===== src/rtl/tcam_pkg.sv =====
// Shared definitions for the TCAM snoop filter: opcodes, result flag bit
// positions and the per-entry coherence state record.
package tcam_pkg;

    localparam logic [6:0] OP_READ_UNIQUE = 7'h01;
    localparam logic [6:0] OP_READ_SHARED = 7'h07;
    localparam logic [6:0] OP_EVICT       = 7'h1B;

    localparam int unsigned NID_W = 7;

    localparam int unsigned FLAG_HIT    = 0;
    localparam int unsigned FLAG_SNOOP  = 1;
    localparam int unsigned FLAG_ALLOC  = 2;
    localparam int unsigned FLAG_VICTIM = 3;

    // Tag storage is kept outside the record so the package stays width-agnostic.
    typedef struct packed {
        logic             valid;
        logic [NID_W-1:0] sharers;
        logic             is_unique;
    } entry_t;

    typedef enum logic [1:0] {
        REQ_NONE,
        REQ_SHARED,
        REQ_UNIQUE,
        REQ_EVICT
    } req_e;

    function automatic req_e decode_req(input logic [6:0] opcode, input logic [NID_W-1:0] nid);
        req_e req;
        req = REQ_NONE;
        if (nid != '0) begin
            case (opcode)
                OP_READ_SHARED: req = REQ_SHARED;
                OP_READ_UNIQUE: req = REQ_UNIQUE;
                OP_EVICT:       req = REQ_EVICT;
                default:        req = REQ_NONE;
            endcase
        end
        return req;
    endfunction

endpackage


===== src/rtl/tcam_match_array.sv =====
// Parallel masked tag compare across all entries, with lowest-index
// priority encoders for the first match and the first free slot.
module tcam_match_array
    import tcam_pkg::*;
#(
    parameter int unsigned WIDTH     = 33,
    parameter int unsigned DEPTH     = 16,
    parameter int unsigned MASK_BITS = 0,
    parameter int unsigned IDX_W     = $clog2(DEPTH)
) (
    input  logic [WIDTH-1:0] tag,
    input  logic [DEPTH-1:0] valid,
    input  logic [WIDTH-1:0] entry_tags [DEPTH],
    output logic [DEPTH-1:0] match,
    output logic             hit,
    output logic [IDX_W-1:0] hit_idx,
    output logic             free,
    output logic [IDX_W-1:0] free_idx
);

    localparam logic [WIDTH-1:0] CARE = {WIDTH{1'b1}} << MASK_BITS;

    always_comb begin
        for (int unsigned i = 0; i < DEPTH; i++) begin
            match[i] = valid[i] && (((entry_tags[i] ^ tag) & CARE) == '0);
        end
    end

    always_comb begin
        hit      = 1'b0;
        hit_idx  = '0;
        free     = 1'b0;
        free_idx = '0;
        for (int unsigned i = 0; i < DEPTH; i++) begin
            if (match[i] && !hit) begin
                hit     = 1'b1;
                hit_idx = IDX_W'(i);
            end
            if (!valid[i] && !free) begin
                free     = 1'b1;
                free_idx = IDX_W'(i);
            end
        end
    end

endmodule


===== src/rtl/tcam_snoop_filter.sv =====
// Fully-associative snoop filter: one request per cycle, sharer/ownership
// update at the clock edge, registered 4-bit result flag.
module tcam_snoop_filter
    import tcam_pkg::*;
#(
    parameter int unsigned WIDTH     = 33,
    parameter int unsigned DEPTH     = 16,
    parameter int unsigned MASK_BITS = 0
) (
    input  logic             clk,
    input  logic             reset,
    input  logic [WIDTH-1:0] tag,
    input  logic [6:0]       opcode,
    input  logic [6:0]       NID,
    output logic [3:0]       flag
);

    localparam int unsigned IDX_W = $clog2(DEPTH);

    entry_t           entries    [DEPTH];
    logic [WIDTH-1:0] entry_tags [DEPTH];
    logic [IDX_W-1:0] ptr;

    logic [DEPTH-1:0] valid_vec;
    logic [DEPTH-1:0] match;
    logic             hit;
    logic [IDX_W-1:0] hit_idx;
    logic             free;
    logic [IDX_W-1:0] free_idx;

    req_e             req;
    entry_t           cur;
    entry_t           wr_entry;
    logic             wr_en;
    logic             wr_tag_en;
    logic [IDX_W-1:0] wr_idx;
    logic             alloc;
    logic             ptr_adv;
    logic [3:0]       flag_n;
    logic [6:0]       remaining;

    always_comb begin
        for (int unsigned i = 0; i < DEPTH; i++) begin
            valid_vec[i] = entries[i].valid;
        end
    end

    tcam_match_array #(
        .WIDTH     (WIDTH),
        .DEPTH     (DEPTH),
        .MASK_BITS (MASK_BITS),
        .IDX_W     (IDX_W)
    ) u_match (
        .tag        (tag),
        .valid      (valid_vec),
        .entry_tags (entry_tags),
        .match      (match),
        .hit        (hit),
        .hit_idx    (hit_idx),
        .free       (free),
        .free_idx   (free_idx)
    );

    always_comb begin
        req       = decode_req(opcode, NID);
        cur       = entries[hit_idx];
        wr_entry  = cur;
        wr_en     = 1'b0;
        wr_tag_en = 1'b0;
        wr_idx    = hit_idx;
        alloc     = 1'b0;
        ptr_adv   = 1'b0;
        flag_n    = '0;
        remaining = cur.sharers & ~NID;

        case (req)
            REQ_SHARED: begin
                if (hit) begin
                    flag_n[FLAG_HIT]   = 1'b1;
                    flag_n[FLAG_SNOOP] = cur.is_unique && (cur.sharers != NID);
                    wr_entry.sharers   = cur.sharers | NID;
                    wr_entry.is_unique = 1'b0;
                    wr_en              = 1'b1;
                end else begin
                    alloc    = 1'b1;
                    wr_entry = '{valid: 1'b1, sharers: NID, is_unique: 1'b0};
                end
            end
            REQ_UNIQUE: begin
                if (hit) begin
                    flag_n[FLAG_HIT]   = 1'b1;
                    flag_n[FLAG_SNOOP] = (remaining != '0);
                    wr_entry.sharers   = NID;
                    wr_entry.is_unique = 1'b1;
                    wr_en              = 1'b1;
                end else begin
                    alloc    = 1'b1;
                    wr_entry = '{valid: 1'b1, sharers: NID, is_unique: 1'b1};
                end
            end
            REQ_EVICT: begin
                if (hit) begin
                    flag_n[FLAG_HIT] = 1'b1;
                    wr_entry.sharers = remaining;
                    if (remaining == '0) begin
                        wr_entry.valid     = 1'b0;
                        wr_entry.is_unique = 1'b0;
                    end
                    wr_en = 1'b1;
                end
            end
            default: ;
        endcase

        // A miss fills the first free slot; with none free, the round-robin victim.
        if (alloc) begin
            wr_en              = 1'b1;
            wr_tag_en          = 1'b1;
            flag_n[FLAG_ALLOC] = 1'b1;
            if (free) begin
                wr_idx = free_idx;
            end else begin
                wr_idx              = ptr;
                flag_n[FLAG_VICTIM] = 1'b1;
                ptr_adv             = 1'b1;
            end
        end
    end

    always_ff @(posedge clk) begin
        if (reset) begin
            for (int unsigned i = 0; i < DEPTH; i++) begin
                entries[i] <= '0;
            end
            ptr  <= '0;
            flag <= '0;
        end else begin
            if (wr_en) begin
                entries[wr_idx] <= wr_entry;
            end
            if (ptr_adv) begin
                ptr <= ptr + IDX_W'(1);
            end
            flag <= flag_n;
        end
    end

    // Tags are only meaningful behind a valid bit, so they need no reset.
    always_ff @(posedge clk) begin
        if (!reset && wr_tag_en) begin
            entry_tags[wr_idx] <= tag;
        end
    end

endmodule


===== config.mk =====
export PLATFORM = ihp-sg13g2
export DESIGN_NAME = tcam_snoop_filter
export DESIGN_NICKNAME = d
export VERILOG_FILES = /design/src/rtl/tcam_pkg.sv /design/src/rtl/tcam_match_array.sv /design/src/rtl/tcam_snoop_filter.sv
export SDC_FILE = /design/constraint.sdc
export NUM_CORES = 2
export LEC_CHECK = 0
export ABC_AREA = 1
export BUFFER_PORTS_ARGS = -buffer_cell sg13g2_buf_2
export CORE_ASPECT_RATIO = 0.9
export CORE_UTILIZATION = 32
export CTS_BUF_LIST = sg13g2_buf_8
export CTS_CLUSTER_SIZE = 6
export DETAILED_ROUTE_END_ITERATION = 7
export SYNTH_ARGS = -nofsm -noshare
export SYNTH_HDL_FRONTEND = slang
export SYNTH_SLANG_ARGS = --single-unit

===== constraint.sdc =====
create_clock -name clk -period 3.8 [get_ports clk]
set_clock_uncertainty 0.1 [all_clocks]
set_input_delay 0.57 -clock clk [delete_from_list [all_inputs] [get_ports clk]]
set_output_delay 0.57 -clock clk [all_outputs]
set_load 0.05 [all_outputs]

===== ihp-sg13g2_excerpts/config.mk =====
# From ihp-sg13g2/config.mk (excerpt)
# A value set with ?= is a default, which the design's own settings replace.
export DONT_USE_CELLS += \
sg13g2_lgcp_1 \
sg13g2_sighold \
sg13g2_slgcp_1 \
sg13g2_dfrbp_2
export CORE_MARGIN ?= 17.5
export PLACE_DENSITY ?= 0.65
export MIN_ROUTING_LAYER    ?= Metal2
export MAX_ROUTING_LAYER    ?= Metal5

===== ihp-sg13g2_excerpts/tech.lef =====
# From ihp-sg13g2/lef/sg13g2_tech.lef (excerpt)
LAYER Metal2
  TYPE ROUTING ;
  DIRECTION VERTICAL ;
  PITCH 0.48 ;
  WIDTH 0.20 ;
END Metal2
LAYER Metal3
  TYPE ROUTING ;
  DIRECTION HORIZONTAL ;
  PITCH 0.42 ;
  WIDTH 0.20 ;
END Metal3
LAYER Metal4
  TYPE ROUTING ;
  DIRECTION VERTICAL ;
  PITCH 0.48 ;
  WIDTH 0.20 ;
END Metal4
LAYER Metal5
  TYPE ROUTING ;
  DIRECTION HORIZONTAL ;
  PITCH 0.42 ;
  WIDTH 0.20 ;
END Metal5
# From ihp-sg13g2/lef/sg13g2_stdcell.lef (excerpt)
SITE CoreSite
  CLASS CORE ;
  SIZE 0.48 BY 3.78 ;
END CoreSite

===== ihp-sg13g2_excerpts/setRC.tcl =====
# From ihp-sg13g2/setRC.tcl (excerpt)
# kohm/um and pF/um, for estimates until the routed wires are extracted.
set_layer_rc -layer Metal2 -resistance 2.53519E-03 -capacitance 1.69121E-04
set_layer_rc -layer Metal3 -resistance 1.54329E-03 -capacitance 1.82832E-04
set_layer_rc -layer Metal4 -resistance 6.31424E-04 -capacitance 1.66454E-04
set_layer_rc -layer Metal5 -resistance 6.84051E-04 -capacitance 8.57431E-05
set_wire_rc -signal -resistance 2.07259E-03 -capacitance 1.73072E-04
set_wire_rc -clock -resistance 2.48603E-03 -capacitance 1.44812E-04

===== ihp-sg13g2_excerpts/cells.lib =====
/* Parts of the Liberty data used for synthesis and timing (excerpt, values as in the source). It
   holds, for a selection of cell families, the type with the most total area after synthesis. It
   also covers part of the worst setup path after synthesis. Delay tables are given for some arcs of
   that path. Other cells, attributes and tables are omitted. */
/* ihp-sg13g2/lib/sg13g2_stdcell_typ_1p20V_25C.lib */
library (sg13g2_stdcell_typ_1p20V_25C) {
  delay_model : table_lookup;
  capacitive_load_unit (1,pf);
  leakage_power_unit : "1pW";
  time_unit : "1ns";
  voltage_unit : "1V";
  nom_temperature : 25;
  nom_voltage : 1.2;
  operating_conditions (sg13g2_stdcell_typ_1p20V_25C) {
    process : 1;
    temperature : 25;
    voltage : 1.2;
  }
  lu_table_template (TIMING_DELAY_7x7ds1) {
    variable_1 : input_net_transition;
    variable_2 : total_output_net_capacitance;
  }
  cell (sg13g2_dfrbpq_1) {
    area : 48.9888;
    cell_leakage_power : 510.516;
    pin (Q) {
      direction : "output";
      function : "IQ";
      max_capacitance : 0.3;
    }
    pin (CLK) {
      direction : "input";
      capacitance : 0.00276968;
      rise_capacitance : 0.00296935;
      fall_capacitance : 0.00253673;
    }
    pin (D) {
      direction : "input";
      capacitance : 0.00141962;
      rise_capacitance : 0.00140953;
      fall_capacitance : 0.00142972;
    }
    pin (RESET_B) {
      direction : "input";
      capacitance : 0.00508666;
      rise_capacitance : 0.00509659;
      fall_capacitance : 0.00507838;
    }
    ff (IQ,IQN) {
      clear : "RESET_B'";
      clocked_on : "CLK";
      next_state : "D";
    }
  }
  cell (sg13g2_nand2_1) {
    area : 7.2576;
    cell_leakage_power : 81.2456;
    pin (Y) {
      direction : "output";
      function : "!(A*B)";
      max_capacitance : 0.3;
      timing () {
        related_pin : "B";
        timing_sense : negative_unate;
        timing_type : combinational;
        cell_fall (TIMING_DELAY_7x7ds1) {
          index_1 ("0.0186, 0.0966, 0.174, 0.3294, 0.6408, 1.263, 2.5074");
          index_2 ("0.001, 0.0234, 0.039, 0.0648, 0.108, 0.18, 0.3");
          values ( \
            "0.0350609, 0.128175, 0.191859, 0.297118, 0.473446, 0.766725, 1.25585", \
            "0.0596944, 0.16506, 0.229528, 0.335047, 0.5114, 0.805367, 1.2942", \
            "0.0739712, 0.196359, 0.264002, 0.370969, 0.547623, 0.84148, 1.33094", \
            "0.0923331, 0.247586, 0.323694, 0.43819, 0.618674, 0.913244, 1.40263", \
            "0.116725, 0.327295, 0.421046, 0.55329, 0.750662, 1.05624, 1.54838", \
            "0.151386, 0.445147, 0.56843, 0.735453, 0.970356, 1.31214, 1.83084", \
            "0.202186, 0.606791, 0.781096, 1.00635, 1.30755, 1.72415, 2.31785" \
          );
        }
      }
    }
    pin (A) {
      direction : "input";
      capacitance : 0.00288593;
      rise_capacitance : 0.00292764;
      fall_capacitance : 0.00284422;
    }
    pin (B) {
      direction : "input";
      capacitance : 0.00297812;
      rise_capacitance : 0.00309603;
      fall_capacitance : 0.0028602;
    }
  }
  cell (sg13g2_nor2b_1) {
    area : 9.072;
    pin (Y) {
      direction : "output";
      function : "!(A+!B_N)";
      max_capacitance : 0.3;
      timing () {
        related_pin : "B_N";
        timing_sense : positive_unate;
        timing_type : combinational;
        cell_fall (TIMING_DELAY_7x7ds1) {
          index_1 ("0.0186, 0.0966, 0.174, 0.3294, 0.6408, 1.263, 2.5074");
          index_2 ("0.001, 0.0234, 0.039, 0.0648, 0.108, 0.18, 0.3");
          values ( \
            "0.0589287, 0.112919, 0.147915, 0.205441, 0.3015, 0.46138, 0.72774", \
            "0.0923238, 0.147495, 0.182569, 0.240117, 0.336242, 0.49602, 0.762228", \
            "0.113054, 0.169206, 0.204346, 0.261917, 0.358008, 0.517771, 0.78403", \
            "0.141796, 0.200574, 0.23575, 0.293502, 0.38953, 0.549345, 0.81555", \
            "0.180153, 0.243676, 0.279303, 0.336598, 0.432651, 0.592597, 0.858562", \
            "0.227179, 0.300972, 0.337455, 0.394904, 0.490573, 0.650177, 0.915576", \
            "0.280666, 0.371576, 0.412031, 0.471462, 0.567971, 0.728887, 0.994759" \
          );
        }
      }
    }
    pin (A) {
      direction : "input";
      capacitance : 0.00292348;
      rise_capacitance : 0.00299738;
      fall_capacitance : 0.00284958;
    }
    pin (B_N) {
      direction : "input";
      capacitance : 0.00226593;
      rise_capacitance : 0.00229613;
      fall_capacitance : 0.00223574;
    }
  }
  cell (sg13g2_o21ai_1) {
    area : 9.072;
    cell_leakage_power : 126.64;
    pin (Y) {
      direction : "output";
      function : "!((A1+A2)*B1)";
      max_capacitance : 0.3;
    }
    pin (A1) {
      direction : "input";
      capacitance : 0.00337155;
      rise_capacitance : 0.00346418;
      fall_capacitance : 0.00327892;
    }
    pin (A2) {
      direction : "input";
      capacitance : 0.0033406;
      rise_capacitance : 0.00352754;
      fall_capacitance : 0.00315366;
    }
    pin (B1) {
      direction : "input";
      capacitance : 0.00320963;
      rise_capacitance : 0.00329962;
      fall_capacitance : 0.00311964;
    }
  }
}

# --- After elaboration in Yosys (flattened, before gate mapping) ---
# Memory sizes are Yosys's and may differ from the RTL's.
# Index checks and enable logic that the tools add are counted.
classes:
  n_mux: 96
  addsub: 1
  bitwise_logic: 21
  reduce_logical: 117
  eq_ne: 7
  magnitude_cmp: 2
op_table:
  columns: ["cell", "count"]
  rows:
  - ["$bwmux W528", 1]
  - ["$logic_not A33 Y1", 16]
  - ["$xor A33 B33 Y33", 16]
  - ["$demux W33 S4", 1]
  - ["$mux W4", 31]
  - ["$mux W1", 52]
  - ["$logic_and A1 B1 Y1", 49]
  - ["$logic_not A1 Y1", 45]
  - ["$mux W33", 1]
  - ["$pmux W9 S3", 1]
  - ["$mux W9", 2]
  - ["$reduce_bool A7 Y1", 2]
  - ["$reduce_or A9 Y1", 1]
  - ["$mux W8", 1]
  - ["$and A7 B7 Y7", 1]
  - ["$eq A7 B1 Y1 const B", 1]
  - ["$eq A7 B3 Y1 const B", 1]
  - ["$eq A7 B5 Y1 const B", 1]
  - ["$logic_not A7 Y1", 1]
  - ["$ne A7 B7 Y1", 1]
  - ["$not A7 Y7", 1]
  - ["$or A7 B7 Y7", 1]
  - ["$mux W2", 3]
  - ["$pmux W2 S3", 1]
  - ["other kinds (11)", 13]
totals:
  ram_bits: 144
  output_inout_bits: 4
  ff_bits: 536
  n_memories: 1
mem_list:
  columns: ["name", "depth", "word_bits", "read_ports", "rd_clocked_by_memory_dff", "write_ports", "line_no", "rtl"]
  rows:
  - ["entries", 16, 9, 17, 0, 16, "tcam_snoop_filter.sv:20", "entry_t entries [DEPTH];"]

# --- Depth between registers and ports, before layout ---
logic_depth:
  ltp_word: 58
  depth_mapped: 39
  depth_no_buf: 34

# --- By module ---
# Synthesis repeated with hierarchy kept, for this count alone.
unflattened:
  hier_cells: 4726
  hier_area_um2: 73748.0
modules_own_cells:
  columns: ["mod", "cells_each", "area_each_um2", "seq_area_each_um2", "n_inst"]
  rows:
  - ["tcam_snoop_filter", 3006, 56184.7, 33312.4, 1]
  - ["tcam_match_array", 1720, 17563.3, 0.0, 1]

# --- Worst setup path before layout ---
# No wires, ideal clock.
synth_path:
  path_kind: "input port to flip-flop"
  from: "input tag[24]"
  to: "memory entries[0][0] (netlist name)"
  required_time_ps: 3584
  setup_slack_ps: 787
  path_buffers: 10
  path_stages: 33
  arrival_time_ps: 2796
  cell_sequence: "buf_8 buf_16 buf_8 xor2_1 nor2_1 nand2_1 nor3_2 nand3_1 nor2b_1 nand3_1 buf_8 nor3_2 nor2_2 buf_8 nand2_2 buf_8 buf_16 buf_16 o21ai_1 nand2_2 nand2_2 nand3_1 a21oi_2 nor2_2 nand3_1 nand2_2 nand2_2 nand2_2 nand2_2 buf_8 buf_16 nand2_2 nand2_2"
synth_rtl:
  columns: ["element", "line_no", "rtl"]
  rows:
  - ["start, declared", "tcam_snoop_filter.sv:12", "input logic [WIDTH-1:0] tag,"]
  - ["end, declared", "tcam_snoop_filter.sv:20", null]

# --- Worst setup path in the final report ---
layout_path:
  from: "input tag[18]"
  to: "register entry_tags[437] (netlist name)"
layout_via:
  elab_chain_cells: 58
  word_cells_on_any_way: 121
  cone_classes: "order compare (2); mux (38); bitwise (17); reduce/logical (64)"
layout_rtl:
  columns: ["element", "line_no", "rtl"]
  rows:
  - ["$xor A33 B33 Y33", "tcam_match_array.sv:25", "match[i] = valid[i] && (((entry_tags[i] ^ tag) & CARE) == '0);"]
  - ["$logic_not A33 Y1", "tcam_match_array.sv:25", null]
  - ["$logic_and A1 B1 Y1", "tcam_match_array.sv:25", null]
  - ["$mux W1", "tcam_match_array.sv:35", "if (match[i] && !hit) begin"]
  - ["$logic_not A1 Y1", "tcam_match_array.sv:35", null]
  - ["$logic_and A1 B1 Y1", "tcam_match_array.sv:35", null]
  - ["$mux W1", "tcam_match_array.sv:35", null]
  - ["$logic_not A1 Y1", "tcam_match_array.sv:35", null]
  - ["[42 not listed]", null, null]
  - ["$mux W1", null, null]
  - ["$mux W4", "tcam_snoop_filter.sv:116", "if (alloc) begin"]
  - ["$not A4 Y5 (not written as such)", "tcam_snoop_filter.sv:151", "entry_tags[wr_idx] <= tag;"]
  - ["$ge A5 B5 Y1 (not written as such) or $lt A5 B1 Y1 (tied branches)", "tcam_snoop_filter.sv:151", null]
  - ["$logic_and A1 B1 Y1 (not written as such)", "tcam_snoop_filter.sv:151", null]
  - ["$mux W33 (not written as such)", "tcam_snoop_filter.sv:151", null]
  - ["$demux W33 S4", "tcam_snoop_filter.sv:151", null]
  - ["$bwmux W528", "tcam_snoop_filter.sv:151", null]
  - ["end signal, assigned by index", "tcam_snoop_filter.sv:151", null]
  - ["end, declared", "tcam_snoop_filter.sv:21", "logic [WIDTH-1:0] entry_tags [DEPTH];"]
# Several ways; a longest one is shown, not always the timed one.
# A chain may end at the register's enable or synchronous reset.

# --- The excerpt's cells in the synthesized netlist ---
synth_cells_by_type:
  columns: ["lib_cell", "count", "total_area_um2"]
  rows:
  - ["dfrbpq_1", 680, 33312.4]
  - ["nand2_1", 1893, 13738.6]
  - ["o21ai_1", 810, 7348.3]
  - ["nor2b_1", 123, 1115.9]
  - ["other types (34)", 3309, 31645.7]
  - ["total", 6815, 87160.9]

# --- Cell delays on the worst setup path before layout ---
# No wires, ideal clock.
synth_launch:
  path_kind: "input port to flip-flop"
  input_arrival_ns: 0.5700
synth_path_arcs:
  columns: ["lib_cell", "arc", "edge_in_out", "input_slew_ns", "load_pF", "arc_delay_ns", "t_out_ns"]
  rows:
  - ["buf_8", "A->X", "fall->fall", 0.0000, 0.0306, 0.0646, 0.6346]
  - ["buf_16", "A->X", "fall->fall", 0.0264, 0.0375, 0.0733, 0.7079]
  - ["buf_8", "A->X", "fall->fall", 0.0232, 0.0565, 0.0848, 0.7927]
  - ["xor2_1", "A->X", "fall->fall", 0.0366, 0.0057, 0.1072, 0.8999]
  - ["nor2_1", "B->Y", "fall->rise", 0.0617, 0.0031, 0.0611, 0.9610]
  - ["nand2_1", "B->Y", "rise->fall", 0.0527, 0.0058, 0.0670, 1.0281]
  - ["nor3_2", "A->Y", "fall->rise", 0.0502, 0.0031, 0.0895, 1.1175]
  - ["nand3_1", "B->Y", "rise->fall", 0.0608, 0.0084, 0.1133, 1.2309]
  - ["nor2b_1", "B_N->Y", "fall->fall", 0.0957, 0.0029, 0.0966, 1.3275]
  - ["nand3_1", "B->Y", "fall->rise", 0.0256, 0.0087, 0.0544, 1.3818]
  - ["buf_8", "A->X", "rise->rise", 0.0693, 0.0353, 0.0940, 1.4758]
  - ["nor3_2", "C->Y", "rise->fall", 0.0331, 0.0058, 0.0320, 1.5078]
  - ["[9 not listed]", null, null, null, null, null, null]
  - ["nand3_1", "A->Y", "rise->fall", 0.0241, 0.0117, 0.1110, 2.2473]
  - ["a21oi_2", "A1->Y", "fall->rise", 0.1191, 0.0058, 0.0864, 2.3336]
  - ["nor2_2", "B->Y", "rise->fall", 0.0589, 0.0057, 0.0376, 2.3712]
  - ["nand3_1", "A->Y", "fall->rise", 0.0240, 0.0086, 0.0493, 2.4206]
  - ["nand2_2", "A->Y", "rise->fall", 0.0580, 0.0055, 0.0492, 2.4698]
  - ["nand2_2", "A->Y", "fall->rise", 0.0378, 0.0057, 0.0324, 2.5021]
  - ["nand2_2", "A->Y", "rise->fall", 0.0371, 0.0055, 0.0431, 2.5452]
  - ["nand2_2", "A->Y", "fall->rise", 0.0326, 0.0087, 0.0356, 2.5809]
  - ["buf_8", "A->X", "rise->rise", 0.0355, 0.0349, 0.0774, 2.6582]
  - ["buf_16", "A->X", "rise->rise", 0.0315, 0.0568, 0.0733, 2.7315]
  - ["nand2_2", "A->Y", "rise->fall", 0.0286, 0.0055, 0.0406, 2.7721]
  - ["nand2_2", "A->Y", "fall->rise", 0.0323, 0.0014, 0.0243, 2.7964]
synth_path_end:
  arrival_time_ns: 2.7964
  required_time_ns: 3.5837
  setup_slack_ns: 0.7873

==> metrics.cfg <==
[die]
tap_cells=0
rows=130
dieArea_sq_mm=0.310
ios=53
start_util_pct=32.3
core_area_sq_mm=0.270
die_w_um=585
die_y_um=530

[outcome]
status=finished with violations
violations=fanout limit

[layout]
drive_gt1_share_pct=11.6
mostFrequentLayoutCells=nand2_1 (1893), o21ai_1 (810), nor2_1 (775)
n_antenna_cell=0
fill_cells=17600
final_nets=8359
seqCellArea_sq_mm=0.0333
multiInputGateArea_sq_mm=0.0423
final_common_cell=nand2_1
post-route-util_pct=37.9
syn2layout_area_growth_pct=17.4

[global_route]
grt_pass1_wl_um=384000
gr-usage-all-layers_pct=11.0
grt_max_degree=17
grt_pass1_vias=47900
antenna_found_initial=1
overflow=0

[power_and_ir_drop]
power_per_cell_area_mw_per_mm2=166
p_leak_uw=10.9
finalPower_uw=17000
peakVddDrop_uv=7280

[worst_setup_path]
crit_start=tag[18]
slowest_stage=buf_2
critPathMaxFanout=8
crit_buf_inv=15
cpLargestDelayFamily=buffers and inverters
cp_data_required_time_ns=4.04
max_stage_delay_ns=0.26
crit_path_end_kind=register
crit_arrival_ns=3.80
cp-start-kind=primary input
path_class=primary input to register
r2r_slack_ns=0.49
crit-reg2reg-launch=entry_tags[438]$_DFFE_PP_

[clock_network]
root_buffer=buf_8
clk_latency_ns=0.51
htree_levels=5
cts_buffers=163
clock-sinks=680
cts.reportedPaths.clkPinSlew_ns=0.03
clk_path_buf_depth=4
cts_tree=done

[sta]
slew_violations=0
hold_viol_final=0
drv_fanout=1
fin_crit_sh_pct=93.6
max_freq_mhz=281
rsz0062_at_grt=no
max_slew_margin_pct=84.4
setup_violations=0
worst_slew_pin_slew_ns=0.391
final_period_minus_worst_setup_slack_ns=3.56

[routing]
wl_per_cell_um=32.6
drtPass1Iterations=5
drt-initial-drc-count=4149
drc_errors=0
via_per_inst=6.09
routed_wl_um=272000
vias=50700
final_antenna_net_count=0

[min_path]
hold_class=register to register
min_from=entry_tags[285]$_DFFE_PP_

[synthesis]
synth_area_sq_mm=0.0872
avgSynthCellArea_sq_um=12.8
yosysWarnings=1
ys_ff_latch=680
yosysUniqueCellTypes=38
ys_seq_area_share_pct=38.2
synth_cells=6815
synth_top_flop_cell=dfrbpq_1

[placement]
gp_congestion=0.598
io_buffers=52
hpwl_um=221000

[flow_run]
cap_violations=0

==> final timing paths <==
path | cells past startpoint | endpoint
worst max-delay path | 26 | entry_tags[437]$_DFFE_PP_
worst min-delay path | 2 | entry_tags[285]$_DFFE_PP_
worst max register to register | 28 | entry_tags[437]$_DFFE_PP_
worst min register to register | 2 | entry_tags[285]$_DFFE_PP_
==> layout make-up <==
type | count | area share [%]
Clock buffer | 178 | 4.10
Clock inverter | 1 | 0.00532
Inverter | 611 | 3.65
Multi-Input combinational cell | 4989 | 41.3
Sequential cell | 680 | 32.6
Tie cell | 680 | 4.82
Timing Repair Buffer | 1185 | 13.5
==> synthesized netlist by cell type, types with 3 or more instances <==
library cell	count	area, sq um
nand2_1	1893	13700
o21ai_1	810	7350
nor2_1	776	5630
dfrbpq_1	680	33300
inv_1	540	2940
nand3_1	340	3080
buf_1	196	1420
nand2b_1	176	1600
nor3_1	163	1480
nand4_1	128	1390
buf_8	125	2950
nor2b_1	123	1120
buf_2	95	862
buf_4	90	1310
xnor2_1	89	1290
a21oi_1	83	753
nand2_2	77	838
xor2_1	67	973
nor4_1	62	675
nand3b_1	52	660
and2_1	40	363
nor2_2	32	348
inv_2	31	225
a22oi_1	29	315
buf_16	28	1270
inv_4	21	229
inv_8	19	345
nor3_2	15	245
and3_1	12	152
a221oi_1	7	102
nor2b_2	4	50.8
or2_1	4	36.3
a21o_1	3	38.1
==> sequential cells by signal (all words and copies together), names as in the netlist <==
signal / flops
entry_tags: 528
flag: 4
ptr: 4
entries: 144
==> routing by layer <==
metal | vias up | global-route usage [%] | wire, um
Metal1 | 24500 | - | -
Metal2 | 23300 | 24.3 | 116000
Metal3 | 2846 | 19.2 | 129000
Metal4 | 141 | 1.14 | 25200
Metal5 | - | 0.0445 | 1470
==> worst min-delay path, delay by kind of cell (launching register included) <==
family	cells	cell delay, ns
AO/OA/AOI/OAI	1	0.04
flip-flops	1	0.18
AND/OR/NAND/NOR	1	0.04
==> power breakdown <==
part           switching (uW)  total, uW  internal (uW)
logic                     990       1470            480
registers                44.8       9820           9780
clock network            2280       5730           3440
==> stage by stage <==
stage / hold WS [ns] / setup WS, ns / area, sq um / setup TNS, ns / cells
after floorplan: 0.165 / 0.787 / 92100 / 0 / 7494
after detailed placement: 0.181 / -0.309 / 98100 / -44.53 / 8145
after CTS: 0.111 / 0.239 / 102000 / 0 / 8324
final: 0.186 / 0.242 / 102000 / 0 / 8324
after global placement: 0.177 / -0.165 / 98100 / -36.55 / 8142
after global routing: 0.0206 / 0.123 / 102000 / 0 / 8324
==> cell families after synthesis <==
group	after synthesis	share of synthesized area, %
DFF	680	38.2
and+or+nand+nor	3900	36.1
other	1	0.00833
AOI/OAI and AO/OA	933	9.83
buffers and inverters	1145	13.2
xor gates and xnor gates	156	2.60
==> what timing repair did <==
item                                    CTS  global route
endpoints found under the setup margin    0             1
gates resized for setup                   0             1
setup buffers                             0             0
hold buffers                              0             0
Power figures use the tool's default switching activity.
